===== src/rtl/vm_io_pkg.sv =====
// rtl/vm_io_pkg.sv - shared types and constants for the VM input/output channels
package vm_io_pkg;

  typedef enum logic {
    LOAD  = 1'b0,
    SERVE = 1'b1
  } state_t;

  localparam logic OP_IN_SIZE = 1'b0;
  localparam logic OP_IN      = 1'b1;

  localparam int DEFAULT_MEMORY_ELEMENT_WIDTH = 12;

endpackage


===== src/rtl/in_channel_controller_if.sv =====
// rtl/in_channel_controller_if.sv - loader, control and core request/response bundle of the input channel
interface in_channel_controller_if #(
  parameter int MemoryElementWidth = vm_io_pkg::DEFAULT_MEMORY_ELEMENT_WIDTH,
  parameter int NIn                = 2
);
  localparam int CountWidth = $clog2(NIn + 1);

  logic                          loadValid;
  logic [MemoryElementWidth-1:0] loadData;
  logic                          loadLast;
  logic                          loadReady;
  logic                          start;
  logic                          reload;
  logic                          rewind;
  logic                          reqValid;
  logic                          reqOp;
  logic                          reqReady;
  logic                          rspValid;
  logic [MemoryElementWidth-1:0] rspData;
  logic                          rspEmpty;
  logic [CountWidth-1:0]         remaining;
  logic                          serving;

  modport master (
    output loadValid, loadData, loadLast, start, reload, rewind, reqValid, reqOp,
    input  loadReady, reqReady, rspValid, rspData, rspEmpty, remaining, serving
  );

  modport slave (
    input  loadValid, loadData, loadLast, start, reload, rewind, reqValid, reqOp,
    output loadReady, reqReady, rspValid, rspData, rspEmpty, remaining, serving
  );

endinterface


===== src/rtl/channel_buffer.sv =====
// rtl/channel_buffer.sv - NIn-word register file, one write port and one asynchronous read port
module channel_buffer #(
  parameter int Width     = 12,
  parameter int Depth     = 2,
  parameter int AddrWidth = 2
) (
  input  logic                 clock,
  input  logic                 wr_en,
  input  logic [AddrWidth-1:0] wr_addr,
  input  logic [Width-1:0]     wr_data,
  input  logic [AddrWidth-1:0] rd_addr,
  output logic [Width-1:0]     rd_data
);

  logic [Width-1:0] mem [Depth];

  // Contents are don't-care after reset, so the array carries no reset.
  always_ff @(posedge clock) begin
    if (wr_en && (wr_addr < AddrWidth'(Depth))) begin
      mem[wr_addr] <= wr_data;
    end
  end

  always_comb begin
    rd_data = '0;
    if (rd_addr < AddrWidth'(Depth)) begin
      rd_data = mem[rd_addr];
    end
  end

endmodule


===== src/rtl/in_channel_controller.sv =====
// rtl/in_channel_controller.sv - buffers loader words, then serves the core's in/inSize requests in order
module in_channel_controller
  import vm_io_pkg::*;
#(
  parameter int MemoryElementWidth = DEFAULT_MEMORY_ELEMENT_WIDTH,
  parameter int NIn                = 2
) (
  input  logic                    clock,
  input  logic                    resetN,
  in_channel_controller_if.slave  bus
);

  localparam int CountWidth = $clog2(NIn + 1);
  localparam logic [CountWidth-1:0] CapLimit = CountWidth'(NIn);

  state_t                        state_q, state_d;
  logic [CountWidth-1:0]         count_q, count_d;
  logic [CountWidth-1:0]         rd_ptr_q, rd_ptr_d;
  logic [CountWidth-1:0]         remaining_q;
  logic                          pend_q, pend_d;
  logic                          pend_op_q, pend_op_d;
  logic                          wr_en;
  logic                          load_ready;
  logic                          req_ready;
  logic                          have_word;
  logic [MemoryElementWidth-1:0] rd_word;

  channel_buffer #(
    .Width     (MemoryElementWidth),
    .Depth     (NIn),
    .AddrWidth (CountWidth)
  ) u_buffer (
    .clock   (clock),
    .wr_en   (wr_en),
    .wr_addr (count_q),
    .wr_data (bus.loadData),
    .rd_addr (rd_ptr_q),
    .rd_data (rd_word)
  );

  // An accepted request is resolved in the following cycle against the
  // registered pointer, so a rewind lands before the request it accompanies.
  assign have_word = rd_ptr_q < count_q;

  always_ff @(posedge clock or negedge resetN) begin
    if (!resetN) begin
      state_q     <= LOAD;
      count_q     <= '0;
      rd_ptr_q    <= '0;
      remaining_q <= '0;
      pend_q      <= 1'b0;
      pend_op_q   <= OP_IN_SIZE;
    end else begin
      state_q     <= state_d;
      count_q     <= count_d;
      rd_ptr_q    <= rd_ptr_d;
      remaining_q <= count_q - rd_ptr_q;
      pend_q      <= pend_d;
      pend_op_q   <= pend_op_d;
    end
  end

  always_comb begin
    state_d    = state_q;
    count_d    = count_q;
    rd_ptr_d   = rd_ptr_q;
    pend_d     = 1'b0;
    pend_op_d  = pend_op_q;
    wr_en      = 1'b0;
    load_ready = 1'b0;
    req_ready  = 1'b0;

    // The response being presented now consumes a word before anything newer.
    if (pend_q && (pend_op_q == OP_IN) && have_word) begin
      rd_ptr_d = rd_ptr_q + CountWidth'(1);
    end

    unique case (state_q)
      LOAD: begin
        load_ready = !bus.reload && (count_q < CapLimit);
        if (bus.reload) begin
          count_d  = '0;
          rd_ptr_d = '0;
        end else begin
          if (bus.loadValid && load_ready) begin
            wr_en   = 1'b1;
            count_d = count_q + CountWidth'(1);
            if (bus.loadLast || (count_q + CountWidth'(1) == CapLimit)) begin
              state_d = SERVE;
            end
          end
          if (bus.start) begin
            state_d = SERVE;
          end
        end
      end
      SERVE: begin
        req_ready = !bus.reload;
        if (bus.reload) begin
          state_d  = LOAD;
          count_d  = '0;
          rd_ptr_d = '0;
        end else begin
          if (bus.rewind) begin
            rd_ptr_d = '0;
          end
          if (bus.reqValid) begin
            pend_d    = 1'b1;
            pend_op_d = bus.reqOp;
          end
        end
      end
      default: begin
        state_d = LOAD;
      end
    endcase
  end

  always_comb begin
    bus.rspData  = '0;
    bus.rspEmpty = 1'b0;
    if (pend_q) begin
      if (pend_op_q == OP_IN_SIZE) begin
        bus.rspData = MemoryElementWidth'(count_q - rd_ptr_q);
      end else if (have_word) begin
        bus.rspData = rd_word;
      end else begin
        bus.rspEmpty = 1'b1;
      end
    end
  end

  assign bus.rspValid  = pend_q;
  assign bus.loadReady = load_ready;
  assign bus.reqReady  = req_ready;
  assign bus.remaining = remaining_q;
  assign bus.serving   = (state_q == SERVE);

endmodule


===== src/flat_wrapper.sv =====
// flat-port wrapper written by rule: the top's interface ports become plain ports
module in_channel_controller_flat import vm_io_pkg::*;
#(
  parameter int MemoryElementWidth = DEFAULT_MEMORY_ELEMENT_WIDTH,
  parameter int NIn                = 2
)
  (clock, resetN, bus_loadValid, bus_loadData, bus_loadLast, bus_start, bus_reload, bus_rewind, bus_reqValid, bus_reqOp, bus_loadReady, bus_reqReady, bus_rspValid, bus_rspData, bus_rspEmpty, bus_remaining, bus_serving);
  in_channel_controller_if #(.MemoryElementWidth(MemoryElementWidth), .NIn(NIn)) bus_i ();
  input  logic clock;
  input  logic resetN;
  input wire logic [$bits(bus_i.loadValid)-1:0] bus_loadValid;
  input wire logic [$bits(bus_i.loadData)-1:0] bus_loadData;
  input wire logic [$bits(bus_i.loadLast)-1:0] bus_loadLast;
  input wire logic [$bits(bus_i.start)-1:0] bus_start;
  input wire logic [$bits(bus_i.reload)-1:0] bus_reload;
  input wire logic [$bits(bus_i.rewind)-1:0] bus_rewind;
  input wire logic [$bits(bus_i.reqValid)-1:0] bus_reqValid;
  input wire logic [$bits(bus_i.reqOp)-1:0] bus_reqOp;
  output wire logic [$bits(bus_i.loadReady)-1:0] bus_loadReady;
  output wire logic [$bits(bus_i.reqReady)-1:0] bus_reqReady;
  output wire logic [$bits(bus_i.rspValid)-1:0] bus_rspValid;
  output wire logic [$bits(bus_i.rspData)-1:0] bus_rspData;
  output wire logic [$bits(bus_i.rspEmpty)-1:0] bus_rspEmpty;
  output wire logic [$bits(bus_i.remaining)-1:0] bus_remaining;
  output wire logic [$bits(bus_i.serving)-1:0] bus_serving;
  assign bus_i.loadValid = bus_loadValid;
  assign bus_i.loadData = bus_loadData;
  assign bus_i.loadLast = bus_loadLast;
  assign bus_i.start = bus_start;
  assign bus_i.reload = bus_reload;
  assign bus_i.rewind = bus_rewind;
  assign bus_i.reqValid = bus_reqValid;
  assign bus_i.reqOp = bus_reqOp;
  assign bus_loadReady = bus_i.loadReady;
  assign bus_reqReady = bus_i.reqReady;
  assign bus_rspValid = bus_i.rspValid;
  assign bus_rspData = bus_i.rspData;
  assign bus_rspEmpty = bus_i.rspEmpty;
  assign bus_remaining = bus_i.remaining;
  assign bus_serving = bus_i.serving;
  in_channel_controller #(.MemoryElementWidth(MemoryElementWidth), .NIn(NIn)) u_core (.clock(clock), .resetN(resetN), .bus(bus_i));
endmodule

===== config.mk =====
export PLATFORM = asap7
export DESIGN_NAME = in_channel_controller_flat
export DESIGN_NICKNAME = d
export VERILOG_FILES = /design/src/rtl/vm_io_pkg.sv /design/src/rtl/in_channel_controller_if.sv /design/src/rtl/channel_buffer.sv /design/src/rtl/in_channel_controller.sv /design/src/flat_wrapper.sv
export SDC_FILE = /design/constraint.sdc
export NUM_CORES = 1
export LEC_CHECK = 0
export BUFFER_PORTS_ARGS = -buffer_cell BUFx2_ASAP7_75t_R
export CAP_MARGIN = 25
export CORE_ASPECT_RATIO = 0.8
export CORE_MARGIN = 0.5
export CORE_UTILIZATION = 49
export CORNER = TC
export DETAILED_ROUTE_END_ITERATION = 12
export PLACE_DENSITY_LB_ADDON = 0.25
export SLEW_MARGIN = 5
export SYNTH_ARGS = -nofsm -noshare
export SYNTH_HDL_FRONTEND = slang
export SYNTH_SLANG_ARGS = --single-unit

===== constraint.sdc =====
# times in ps, capacitances in fF
create_clock -name clock -period 216 [get_ports clock]
set_input_delay 10.8 -clock clock [delete_from_list [all_inputs] [get_ports clock]]
set_output_delay 10.8 -clock clock [all_outputs]
set_load 1 [all_outputs]

==> results of run 1 <==
## through the flow
step,setup WS (ps),hold WS (ps),util [%]
finish,-78.73,3.244,77.78
detailed placement,-12.25,12.75,63.35
global route,-89.81,-1.048,77.78
CTS,-73.35,1.259,74.54
global placement,-8.731,12.26,63.35
floorplan,-13.26,-10.36,-
## power by group through the flow
stage / clock network (mW) / logic (mW) / registers [mW]
floorplan: 0 / 0.117 / 0.291
global placement: 0 / 0.143 / 0.292
detailed placement: 0 / 0.145 / 0.294
CTS: 0.128 / 0.168 / 0.289
global route: 0.134 / 0.191 / 0.299
finish: 0.126 / 0.184 / 0.296
## registers in the layout, indices dropped and copies added (netlist names)
signal                count
u_core.rd_ptr_q           2
u_core.u_buffer.mem      24
u_core.bus.remaining      2
u_core.bus.rspValid       1
u_core.bus.serving        1
u_core.count_q            2
u_core.pend_op_q          1
## synthesized netlist by cell type (all sizes together)
master     instances  area, um^2
AO32               2      0.2333
FA                 1      0.2041
OR5                1      0.1166
AO21              26       2.274
AOI21              2      0.2333
OR2               12       1.050
OR3                1     0.08748
AND5               1      0.2916
OA211              2      0.2333
TIEHI              1     0.04374
OA21              13       1.327
NAND2             15       1.312
OR4                1      0.1166
NOR2              15       1.312
AND3               4      0.3499
AND2               4      0.3499
DFFHQN            24       6.998
XNOR2              1      0.1604
MAJ                1      0.1458
BUF               10       1.298
DFFASRHQN          9       3.412
INV               12      0.6561
OAI21             13       1.516
## tightest hold or removal path: cells and delay by family
| kind | cells | cell delay, ps |
|---|---|---|
| AOI/OAI and AO/OA | 2 | 33 |
| buffers and inverters | 2 | 29 |
## what timing repair did
item | 4_1_cts | 5_1_grt
gates resized for setup | 27 | 25
endpoints found under the setup margin | 39 | 41
pin swaps | 6 | 5
endpoints found under the hold margin | 39 | 0
setup buffers | 5 | 6
hold buffers | 37 | 0
cloned | 3 | 0
## how the worst max path moves through the flow
stage                                             start                                  end  slack, ps
after floorplan           u_core.count_q[1]$_DFFE_PN0P_  u_core.u_buffer.mem[1][0]$_DFFE_PP_        -13
after global placement    u_core.count_q[1]$_DFFE_PN0P_                      bus_rspData[11]         -9
after detailed placement  u_core.count_q[1]$_DFFE_PN0P_                       bus_rspData[3]        -12
after CTS                 u_core.count_q[1]$_DFFE_PN0P_                       bus_rspData[3]        -73
after global routing      u_core.count_q[1]$_DFFE_PN0P_                       bus_rspData[4]        -90
final                     u_core.count_q[1]$_DFFE_PN0P_                       bus_rspData[4]        -79
## routing by layer
metal,part of all wire [%],vias to the layer above
M6,0,0
M4,8.3,38
M2,35,1032
M5,4.7,0
M3,52,118
M7,0,-
M1,-,784
## cell families after synthesis
| logic type | share of synthesized area, % |
|---|---|
| AOI/OAI and AO/OA | 24.52 |
| xor gates and xnor gates | 0.6761 |
| adders and majority gates | 1.475 |
| buffers and inverters | 8.236 |
| DFF | 43.88 |
| other | 0.1844 |
| and+or+nand+nor | 21.02 |
## area by class of cell
cell class	instances	area, um^2
inverters	12	0.6561
tie cells	9	0.3937
repair buffers	109	9.754
flip-flops and latches	33	10.41
well taps	44	1.283
multi-input cells	115	12.32
fillers	195	10.19
clock buffers	8	0.8602
==> summary.md, run 1 <==
| Metric | Value |
|---|---|
| Status | `finished with violations` |
| Failing checks | `negative setup slack` |
| 1st-iter DRT viols | `29` |
| Hold Crit Endpoint | `u_core.rd_ptr_q[1]$_DFF_PN0_` |
| Number of port buffers | `39` |
| Mean post-synth cell area | `~0.14 um^2` |
| Io pins | `40` |
| Antenna diodes | `0` |
| Seq/Total Area, Yosys | `43.88%` |
| Critical path type | `flop to output port` |
| Worst-Margin Slew | `between 60 and 70 ps` |
| Worst setup margin | `-78.73 ps` |
| Core ar. | `about 46 um^2` |
| P_sw | `around 0.17 mW` |
| Final nets | `between 300 and 400` |
| Post-Layout Inst Area | `35.68 um^2` |
| CTS root buf | `BUFx2` |
| Number of synthesized register bits | `33` |
| CTS tree | `done` |
| Via count | `between 1500 and 2000` |
| Maximum clock rate | `~3.4 GHz` |
| Slew margin rel. | `about 80%` |
| Clock transition at path regs | `~30 ps` |
| Sw Ratio | `between 20% and 30%` |
| Final Setup Violations | `43` |
| Worst setup EP type | `output port` |
| Most common cell after layout, fill and taps aside | `BUFx2` |
| DRC Markers | `0` |
| Share of layout cells above drive strength 1 | `60.14%` |
| Most frequent cells in the layout | `BUFx2, BUFx3, AO21x1` |
| Crit path cell chain | `INVx8 -> BUFx6f -> FAx1 -> AND3x1 -> BUFx6f -> AO21x1 -> BUFx3` |
| DR WL M3 | `roughly 270 um` |
| Combinational share of power | `30.3%` |
| Cell depth of the worst setup path | `7` |
| Die X | `8.779 um` |
| Hold WC Path Type | `input port to flop` |
| GPL Wtd Cong | `0.5098` |
| Detail Placement HPWL | `between 300 and 400 um` |
| Total GRT Usage | `10.48%` |
| First-pass GRT wire length | `roughly 800 um` |
| Hold Startpoint | `bus_rewind` |
| Final critical-path required period | `between 200 and 300 ps` |
| Row cnt | `22` |
| Max incr delay on CP | `~85 ps` |
| GRT M2 Usage | `22.50%` |
| Clock Path Buffers | `2` |
| Worst r2r src | `u_core.count_q[1]$_DFFE_PN0P_` |
| Initial Utilization | `between 50% and 60%` |
| Syn Std Cell Area | `about 24 um^2` |
| CP top delay family | `flip-flops` |
| Clock sink total | `33` |
| Post-Syn Instances | `between 150 and 200` |
| Post-Place Cells | `between 200 and 300` |
| Placed cell areas | `just under 30 um^2` |
| Flop pwr share | `between 40% and 50%` |
| Clock skew | `4.020 ps` |
| Max_cap viols | `0` |
| Cell mode on critical path | `BUFx6f` |
| Power per cell area | `between 15000 and 20000 nW/um^2` |
| Number of clock buffers inserted by TritonCTS | `5` |
| Worst reg2reg path depth | `6` |
| Yosys warnings | `1` |
| Clock Power Share | `between 20% and 30%` |
| WL/cell | `roughly 1.6 um` |
| Synth-to-layout area growth | `50.40%` |
| Final Max Tran Viols | `0` |
| M4 Use GR | `under 10%` |
| Final Cycle Share | `136.4%` |
| Reg-to-Reg End | `u_core.u_buffer.mem[0][9]$_DFFE_PP_` |
| Number of global-route vias before repair | `roughly 1900` |
| Later-pin clock latency in the skew report | `roughly 51 ps` |
| Largest net degree at the start of global routing | `14` |
| Total grt overflow | `0` |
| DR pass1 iterations | `4` |
| Die H | `just over 7 um` |
| RSZ-0062 raised after global routing | `yes` |
| CP required | `just over 200 ps` |
| Setup TNS | `-1673 ps` |
| Final hold violation count | `0` |
| Worst hold path depth | `4` |
| Crit-path slowest cell | `DFFASRHQNx1` |
| M3 Resource Use GR | `21.25%` |
| Routed M4 length | `roughly 43 um` |
| Layer with the highest usage | `M2` |
| Routed wire length | `a little over 500 um` |
| Via density | `5.976` |
| Post-Layout Cell Count | `between 300 and 400` |
| Yosys cell types | `28` |
| Int Pwr | `~0.43 mW` |
| ANT nets after route | `0` |
| Pwr Total | `approximately 0.6 mW` |
| Leak | `around 37 nW` |
| Buf+Inv Stages, Crit Path | `4` |
| Setup slack, reg-to-reg | `-31 ps` |
| DRT M2 WL | `approximately 180 um` |
| WP data arrival | `roughly 280 ps` |
| CP max FO | `10` |
| H-tree Lvls | `2` |
| Startpoint Class | `flop` |
| Die area | `~63 um^2` |
| Worst IR Drop VDD | `between 0.005 and 0.006 V` |
(Power assumes the default switching activity.)
==> run 2, diff against run 1 <==
--- a/config.mk
+++ b/config.mk
@@ -9,11 +9,13 @@
 export CAP_MARGIN = 25
 export CORE_ASPECT_RATIO = 0.8
 export CORE_MARGIN = 0.5
-export CORE_UTILIZATION = 49
+export CORE_UTILIZATION = 55
 export CORNER = TC
 export DETAILED_ROUTE_END_ITERATION = 12
 export PLACE_DENSITY_LB_ADDON = 0.25
 export SLEW_MARGIN = 5
 export SYNTH_ARGS = -nofsm -noshare
 export SYNTH_HDL_FRONTEND = slang
+export SYNTH_HIERARCHICAL = 1
+export SYNTH_MINIMUM_KEEP_SIZE = 0
 export SYNTH_SLANG_ARGS = --single-unit
==> constraint.sdc (replaced) <==
# times in ps, capacitances in fF
create_clock -name clock -period 290 [get_ports clock]
set_input_delay 14.5 -clock clock [delete_from_list [all_inputs] [get_ports clock]]
set_output_delay 14.5 -clock clock [all_outputs]
set_load 1 [all_outputs]
==> summary.md, run 2 <==
| Metric | Value |
|---|---|
| Most common cell after layout, fill and taps aside | `BUFx2` |
| Most frequent cells in the layout | `BUFx2, INVx1, BUFx3` |
| Final critical-path required period | `a little under 300 ps` |
| Initial Utilization | `57.25% (+5.5 points)` |
| DR pass1 iterations | `4 (unchanged)` |
| Leak | `32.47 nW (-13%)` |
| GPL Wtd Cong | `0.5174 (+1.5%)` |
| Worst setup margin | `-6.235 ps (+72.49 ps)` |
| Row cnt | `22 (unchanged)` |
| Clock transition at path regs | `30 ps (about the same)` |
| Worst IR Drop VDD | `0.004984 V (-8.9%)` |
| Post-Layout Cell Count | `334 (+1.2%)` |
| DRC Markers | `0 (unchanged)` |
| Final Cycle Share | `102.2%` |
| Post-Syn Instances | `206 (+20%)` |
| First-pass GRT wire length | `894 um (+8.9%)` |
| Mean post-synth cell area | `0.1257 um^2 (-9.4%)` |
| Later-pin clock latency in the skew report | `51 ps (about the same)` |
| Number of global-route vias before repair | `1986 (+4.3%)` |
| Antenna diodes | `0 (unchanged)` |
| Post-Place Cells | `290 (+6.6%)` |
| Fin util | `75.05% (-2.7 points)` |
| Number of clock buffers inserted by TritonCTS | `5 (unchanged)` |
| Routed M4 length | `53 um (+23%)` |
| Hold WC Path Type | `input port to async pin` |
| Asr flop ratio synth | `27.27% (unchanged)` |
| Status | `finished with violations` |
| Max_cap viols | `0 (unchanged)` |
| Startpoint Class | `flop` |
| Number of port buffers | `39 (unchanged)` |
| 1st-iter DRT viols | `34 (+17%)` |
| Synth top area share | `27.03% (-2.5 points)` |
| Die H | `7.137 um (-1.2%)` |
| Clock skew | `4.484 ps (+0.4641 ps)` |
| Final Max Tran Viols | `0 (unchanged)` |
| RSZ-0062 raised after global routing | `yes` |
| Most common cell in the netlist | `INVx1` |
| Routed wire length | `546 um (+6.0%)` |
| H-tree Lvls | `2 (unchanged)` |
| DRT M2 WL | `207 um (+16%)` |
| DR WL M3 | `274 um (+2.2%)` |
| Slew margin rel. | `71.21% (-9.4 points)` |
| CP required | `276 ps (+70 ps)` |
| Hold slack | `6.201 ps (+2.957 ps)` |
| Worst-Margin Slew | `92.14 ps (+30.11 ps)` |
| Failing checks | `negative setup slack` |
| Fill cells | `250 (+28%)` |
| Yosys cell types | `30 (+7.1%)` |
| ANT nets after route | `0 (unchanged)` |
| Worst setup EP type | `output port` |
| Io pins | `40 (unchanged)` |
| Yosys warnings | `34 (+33)` |
| Power per cell area | `12080 nW/um^2 (-29%)` |
| Largest cells by area after synthesis | `DFFHQNx1, DFFASRHQNx1, AO21x2, OA211x2, OA21x2` |
| Seq/Total Area, Yosys | `40.20% (-3.7 points)` |
| Via density | `6.491 (+8.6%)` |
| CP max FO | `6 (-4)` |
| Biggest register | `u_core/u_buffer/mem` |
| Reg area | `10.41 um^2 (unchanged)` |
| Pre-CTS setup slack | `15.52 ps (+27.78 ps)` |
| Die area | `61.88 um^2 (-2.4%)` |
| CTS root buf | `BUFx2` |
| Final nets | `311 (+1.3%)` |
| Multi-input gate area | `12.63 um^2 (+2.5%)` |
| Final Setup Violations | `8 (-81%)` |
| Via count | `2168 (+9.9%)` |
| Leading area contributor after synthesis | `DFFHQNx1` |
| Syn Std Cell Area | `25.89 um^2 (+9.2%)` |
| Total GRT Usage | `11.56% (+1.1 points)` |
| WP data arrival | `282 ps (-2 ps)` |
| Largest net degree at the start of global routing | `15 (+1)` |
| Die X | `8.671 um (-1.2%)` |
| Setup TNS | `-41.23 ps (+1632 ps)` |
| Detail Placement HPWL | `345.2 um (+6.9%)` |
| Maximum clock rate | `approximately 3.4 GHz` |
| Number of synthesized register bits | `33 (unchanged)` |
| Clock sink total | `33 (unchanged)` |
| Share of layout cells above drive strength 1 | `54.83% (-5.3 points)` |
| Synth-to-layout area growth | `31.08%` |
| Clock Path Buffers | `2 (unchanged)` |
| Total grt overflow | `0 (unchanged)` |
| Critical path type | `flop to output port` |
| Final hold violation count | `0 (unchanged)` |
| Post-synth top cells | `INVx1, DFFHQNx1, AO21x2` |
| Largest register FFs | `24 (unchanged)` |
| Core ar. | `45.23 um^2 (-1.4%)` |
| Most used DFF post-synth | `DFFHQNx1` |
| CTS tree | `done` |
| WL/cell | `1.635 um (+4.7%)` |
==> run 2: area by class of cell <==
class | instances | area share [%]
Sequential cell | 33 | 30.67
Clock buffer | 7 | 1.718
Multi-Input combinational cell | 119 | 37.20
Timing Repair Buffer | 82 | 19.67
Tie cell | 9 | 1.160
Tap cell | 44 | 3.780
Inverter | 40 | 5.799
==> run 2: repair_timing <==
item / in CTS / in global routing
pin swaps: 8 / 7
hold endpoints to repair: 26 / 3
endpoints found under the setup margin: 12 / 12
hold buffers: 22 / 3
resized for setup: 12 / 8
gates cloned: 2 / 0
setup buffers: 10 / 0
==> run 2: worst max-delay path, cell delays in order, from the launching register on <==
cell and delay (ps):
DFFASRHQNx1 78, BUFx3 30, AOI22x1 32, NOR3x1 38
AO21x2 35, BUFx3 18
==> run 2: kinds of logic (layout without fill, tap and decap cells) <==
logic type / after synthesis / count (layout) / synth area share, %
and+or+nand+nor: 54 / 55 / 19.99
AOI/OAI and AO/OA: 59 / 60 / 24.44
DFF: 33 / 33 / 40.20
other: 1 / 9 / 0.1689
xor gates and xnor gates: 4 / 4 / 2.534
buffers and inverters: 55 / 129 / 12.67
==> run 2: worst paths after layout <==
kind                       slack (ps)                                    to  depth (start not counted)                                 start
max reg2reg                        13  u_core/u_buffer/mem[0][10]$_DFFE_PP_                          5         u_core/count_q[1]$_DFFE_PN0P_
min in group clock                 12         u_core/count_q[1]$_DFFE_PN0P_                          4                            bus_reload
min                                 6          u_core/bus.serving$_DFF_PN0_                          4                                resetN
max in group asynchronous         265     u_core/bus.remaining[1]$_DFF_PN0_                          4                                resetN
min reg2reg                        67  u_core/u_buffer/mem[0][10]$_DFFE_PP_                          2  u_core/u_buffer/mem[0][10]$_DFFE_PP_
max                                -6                        bus_rspData[5]                          5          u_core/rd_ptr_q[0]$_DFF_PN0_
==> run 2: per-layer routing <==
metal	part of all wire (%)	GRT usage (%)	vias up
M1	-	-	864
M2	38	27.09	1129
M3	50	23.73	146
M4	9.7	3.030	29
M5	1.8	2.376	0
M6	0	0	0
M7	0	0	-
==> run 2: where the power goes <==
group          switching [mW]  internal (mW)
Combinational          0.0536         0.0748
Clock                  0.0430         0.0299
Sequential             0.0218          0.187
Total                   0.118          0.292
==> run 2: metrics by stage <==
step                total power, mW  instance area (um^2)
floorplan                    0.3102                 26.24
global placement             0.3272                 29.73
detailed placement           0.3286                 29.73
CTS                          0.4070                 33.55
global route                 0.4213                 33.94
finish                       0.4100                 33.94
==> run 3, diff against run 2 <==
--- a/config.mk
+++ b/config.mk
@@ -13,6 +13,7 @@
 export CORNER = TC
 export DETAILED_ROUTE_END_ITERATION = 12
 export PLACE_DENSITY_LB_ADDON = 0.25
+export RECOVER_POWER = 50
 export SLEW_MARGIN = 5
 export SYNTH_ARGS = -nofsm -noshare
 export SYNTH_HDL_FRONTEND = slang
==> summary.md, run 3 (synthesis results as in run 2) <==
| Metric | Value |
|---|---|
| Die X | `8.671 um (unchanged)` |
| Core ar. | `45.23 um^2 (unchanged)` |
| WP data arrival | `280 ps (-2 ps)` |
| Final Max Tran Viols | `0 (unchanged)` |
| H-tree Lvls | `2 (unchanged)` |
| Most frequent cells in the layout | `BUFx2, INVx1, BUFx3` |
| Clock transition at path regs | `30 ps (about the same)` |
| Number of clock buffers inserted by TritonCTS | `5 (unchanged)` |
| Die area | `61.88 um^2 (unchanged)` |
| Detail Placement HPWL | `345.2 um (unchanged)` |
| Total grt overflow | `0 (unchanged)` |
| Most common cell after layout, fill and taps aside | `BUFx2` |
| 1st-iter DRT viols | `33 (-2.9%)` |
| GPL Wtd Cong | `0.5174 (unchanged)` |
| DR WL M3 | `275 um (+0.36%)` |
| Slew margin rel. | `70.50% (-0.71 points)` |
| Clock sink total | `33 (unchanged)` |
| Io pins | `40 (unchanged)` |
| Largest net degree at the start of global routing | `15 (unchanged)` |
| Antenna diodes | `0 (unchanged)` |
| WL/cell | `1.632 um (-0.18%)` |
| Routed M4 length | `47 um (-11%)` |
| Critical path type | `flop to output port` |
| Routed wire length | `545 um (-0.18%)` |
| Row cnt | `22 (unchanged)` |
| Clock Path Buffers | `2 (unchanged)` |
| Crit path cell chain | `BUFx3 -> AOI22x1 -> NOR3x1 -> AO21x2 -> BUFx3` |
| Startpoint Class | `flop` |
| Leak | `32.33 nW (-0.44%)` |
| CTS root buf | `BUFx2` |
| Final hold violation count | `0 (unchanged)` |
| DRT M2 WL | `211 um (+1.9%)` |
| Max incr delay on CP | `78 ps (about the same)` |
| DR pass1 iterations | `4 (unchanged)` |
| Worst reg2reg path depth | `5 (unchanged)` |
| Via count | `2167 (-0.046%)` |
| Via density | `6.488 (about the same)` |
| Failing checks | `negative setup slack` |
| Number of port buffers | `39 (unchanged)` |
| CP max FO | `6 (unchanged)` |
| RSZ-0062 raised after global routing | `yes` |
| Initial Utilization | `57.25% (unchanged)` |
| Worst setup EP type | `output port` |
| Biggest register | `u_core/u_buffer/mem` |
| Worst setup margin | `-4.645 ps (+1.590 ps)` |
| Cell mode on critical path | `BUFx3` |
| Later-pin clock latency in the skew report | `50 ps (about the same)` |
| Final Cycle Share | `101.6% (-0.55 points)` |
| Pwr Total | `0.4097 mW (about the same)` |
| DRC Markers | `0 (unchanged)` |
| ANT nets after route | `0 (unchanged)` |
| Final Setup Violations | `8 (unchanged)` |
| Total GRT Usage | `11.56% (unchanged)` |
| Clock skew | `4.418 ps (-0.06625 ps)` |
| Worst IR Drop VDD | `0.004988 V (about the same)` |
| Synth-to-layout area growth | `30.91%` |
| First-pass GRT wire length | `894 um (unchanged)` |
| Power per cell area | `12090 nW/um^2 (about the same)` |
| Share of layout cells above drive strength 1 | `54.48% (-0.34 points)` |
| Crit-path slowest cell | `DFFASRHQNx1` |
| Maximum clock rate | `3.394 GHz (+0.54%)` |
| Setup TNS | `-30.56 ps (+10.67 ps)` |
| CTS tree | `done` |
| Hold WC Path Type | `input port to async pin` |
| Fill cells | `252 (+0.80%)` |
| Status | `finished with violations` |
| Die H | `7.137 um (unchanged)` |
| Largest register FFs | `24 (unchanged)` |
| Final nets | `311 (unchanged)` |
| Max_cap viols | `0 (unchanged)` |
| Worst-Margin Slew | `94.40 ps (+2.261 ps)` |
| Number of global-route vias before repair | `1986 (unchanged)` |
| Final critical-path required period | `294.6 ps (-1.590 ps)` |
| CP required | `276 ps (about the same)` |
## run 3: cell types whose count changed in the layout (fill, tap and decap cells not counted)
cell / delta
BUFx2: +1
INVx1: +1
INVx3: -1
BUFx3: -1
## run 3: metrics by stage
| stage | instances | utilization, % | hold slack [ps] | instance area (um^2) | setup WS [ps] |
|---|---|---|---|---|---|
| finish | 334 | 74.95 | 5.981 | 33.90 | -4.645 |
| global route | 334 | 74.95 | 4.624 | 33.90 | -12.96 |
| CTS | 331 | 74.18 | 0.4343 | 33.55 | -5.507 |
| detailed placement | 290 | 65.73 | 16.29 | 29.73 | 15.52 |
| global placement | 290 | 65.73 | 16.20 | 29.73 | 20.00 |
| floorplan | 214 | - | -6.663 | 26.24 | 50.38 |
## run 3: final cells by class
class | count | area (um^2) | area share (%)
Clock buffer | 7 | 0.5832 | 1.720
Inverter | 40 | 1.939 | 5.720
Multi-Input combinational cell | 119 | 12.63 | 37.25
Sequential cell | 33 | 10.41 | 30.71
Tap cell | 44 | 1.283 | 3.785
Tie cell | 9 | 0.3937 | 1.161
Timing Repair Buffer | 82 | 6.663 | 19.66
## run 3: routing by layer
metal  vias up  GRT usage [%]  share of wire (%)
M1         863              -                  -
M2        1143          27.09                 39
M3         134          23.73                 50
M4          27          3.030                8.6
M5           0          2.376                1.8
M6           0              0                  0
M7           -              0                  0
## run 3: critical path, delay by kind of cell, from the launching register on
family          cells  cell delay [ps]
simple gates        1               37
buf+inv             2               47
flops               1               78
compound gates      2               66
## run 3: worst paths after layout
path                                                        end  slack (ps)                                 start
hold / removal                     u_core/bus.serving$_DFF_PN0_           6                                resetN
setup / recovery                                 bus_rspData[5]          -5          u_core/rd_ptr_q[0]$_DFF_PN0_
setup reg to reg           u_core/u_buffer/mem[0][10]$_DFFE_PP_          13         u_core/count_q[1]$_DFFE_PN0P_
hold reg to reg            u_core/u_buffer/mem[0][10]$_DFFE_PP_          67  u_core/u_buffer/mem[0][10]$_DFFE_PP_
min in group clock                u_core/count_q[1]$_DFFE_PN0P_          12                            bus_reload
max in group asynchronous     u_core/bus.remaining[1]$_DFF_PN0_         265                                resetN
## run 3: timing repair
item | 4_1_cts | 5_1_grt
setup buffers | 10 | 0
hold endpoints to repair | 26 | 3
hold buffers | 22 | 3
endpoints found under the setup margin | 12 | 12
cloned | 2 | 0
resized for setup | 12 | 8
pin swaps | 8 | 7
## run 3: power breakdown
part,internal [mW],switching (mW)
registers,0.187,0.0216
logic,0.0747,0.0534
clock network,0.0299,0.0431
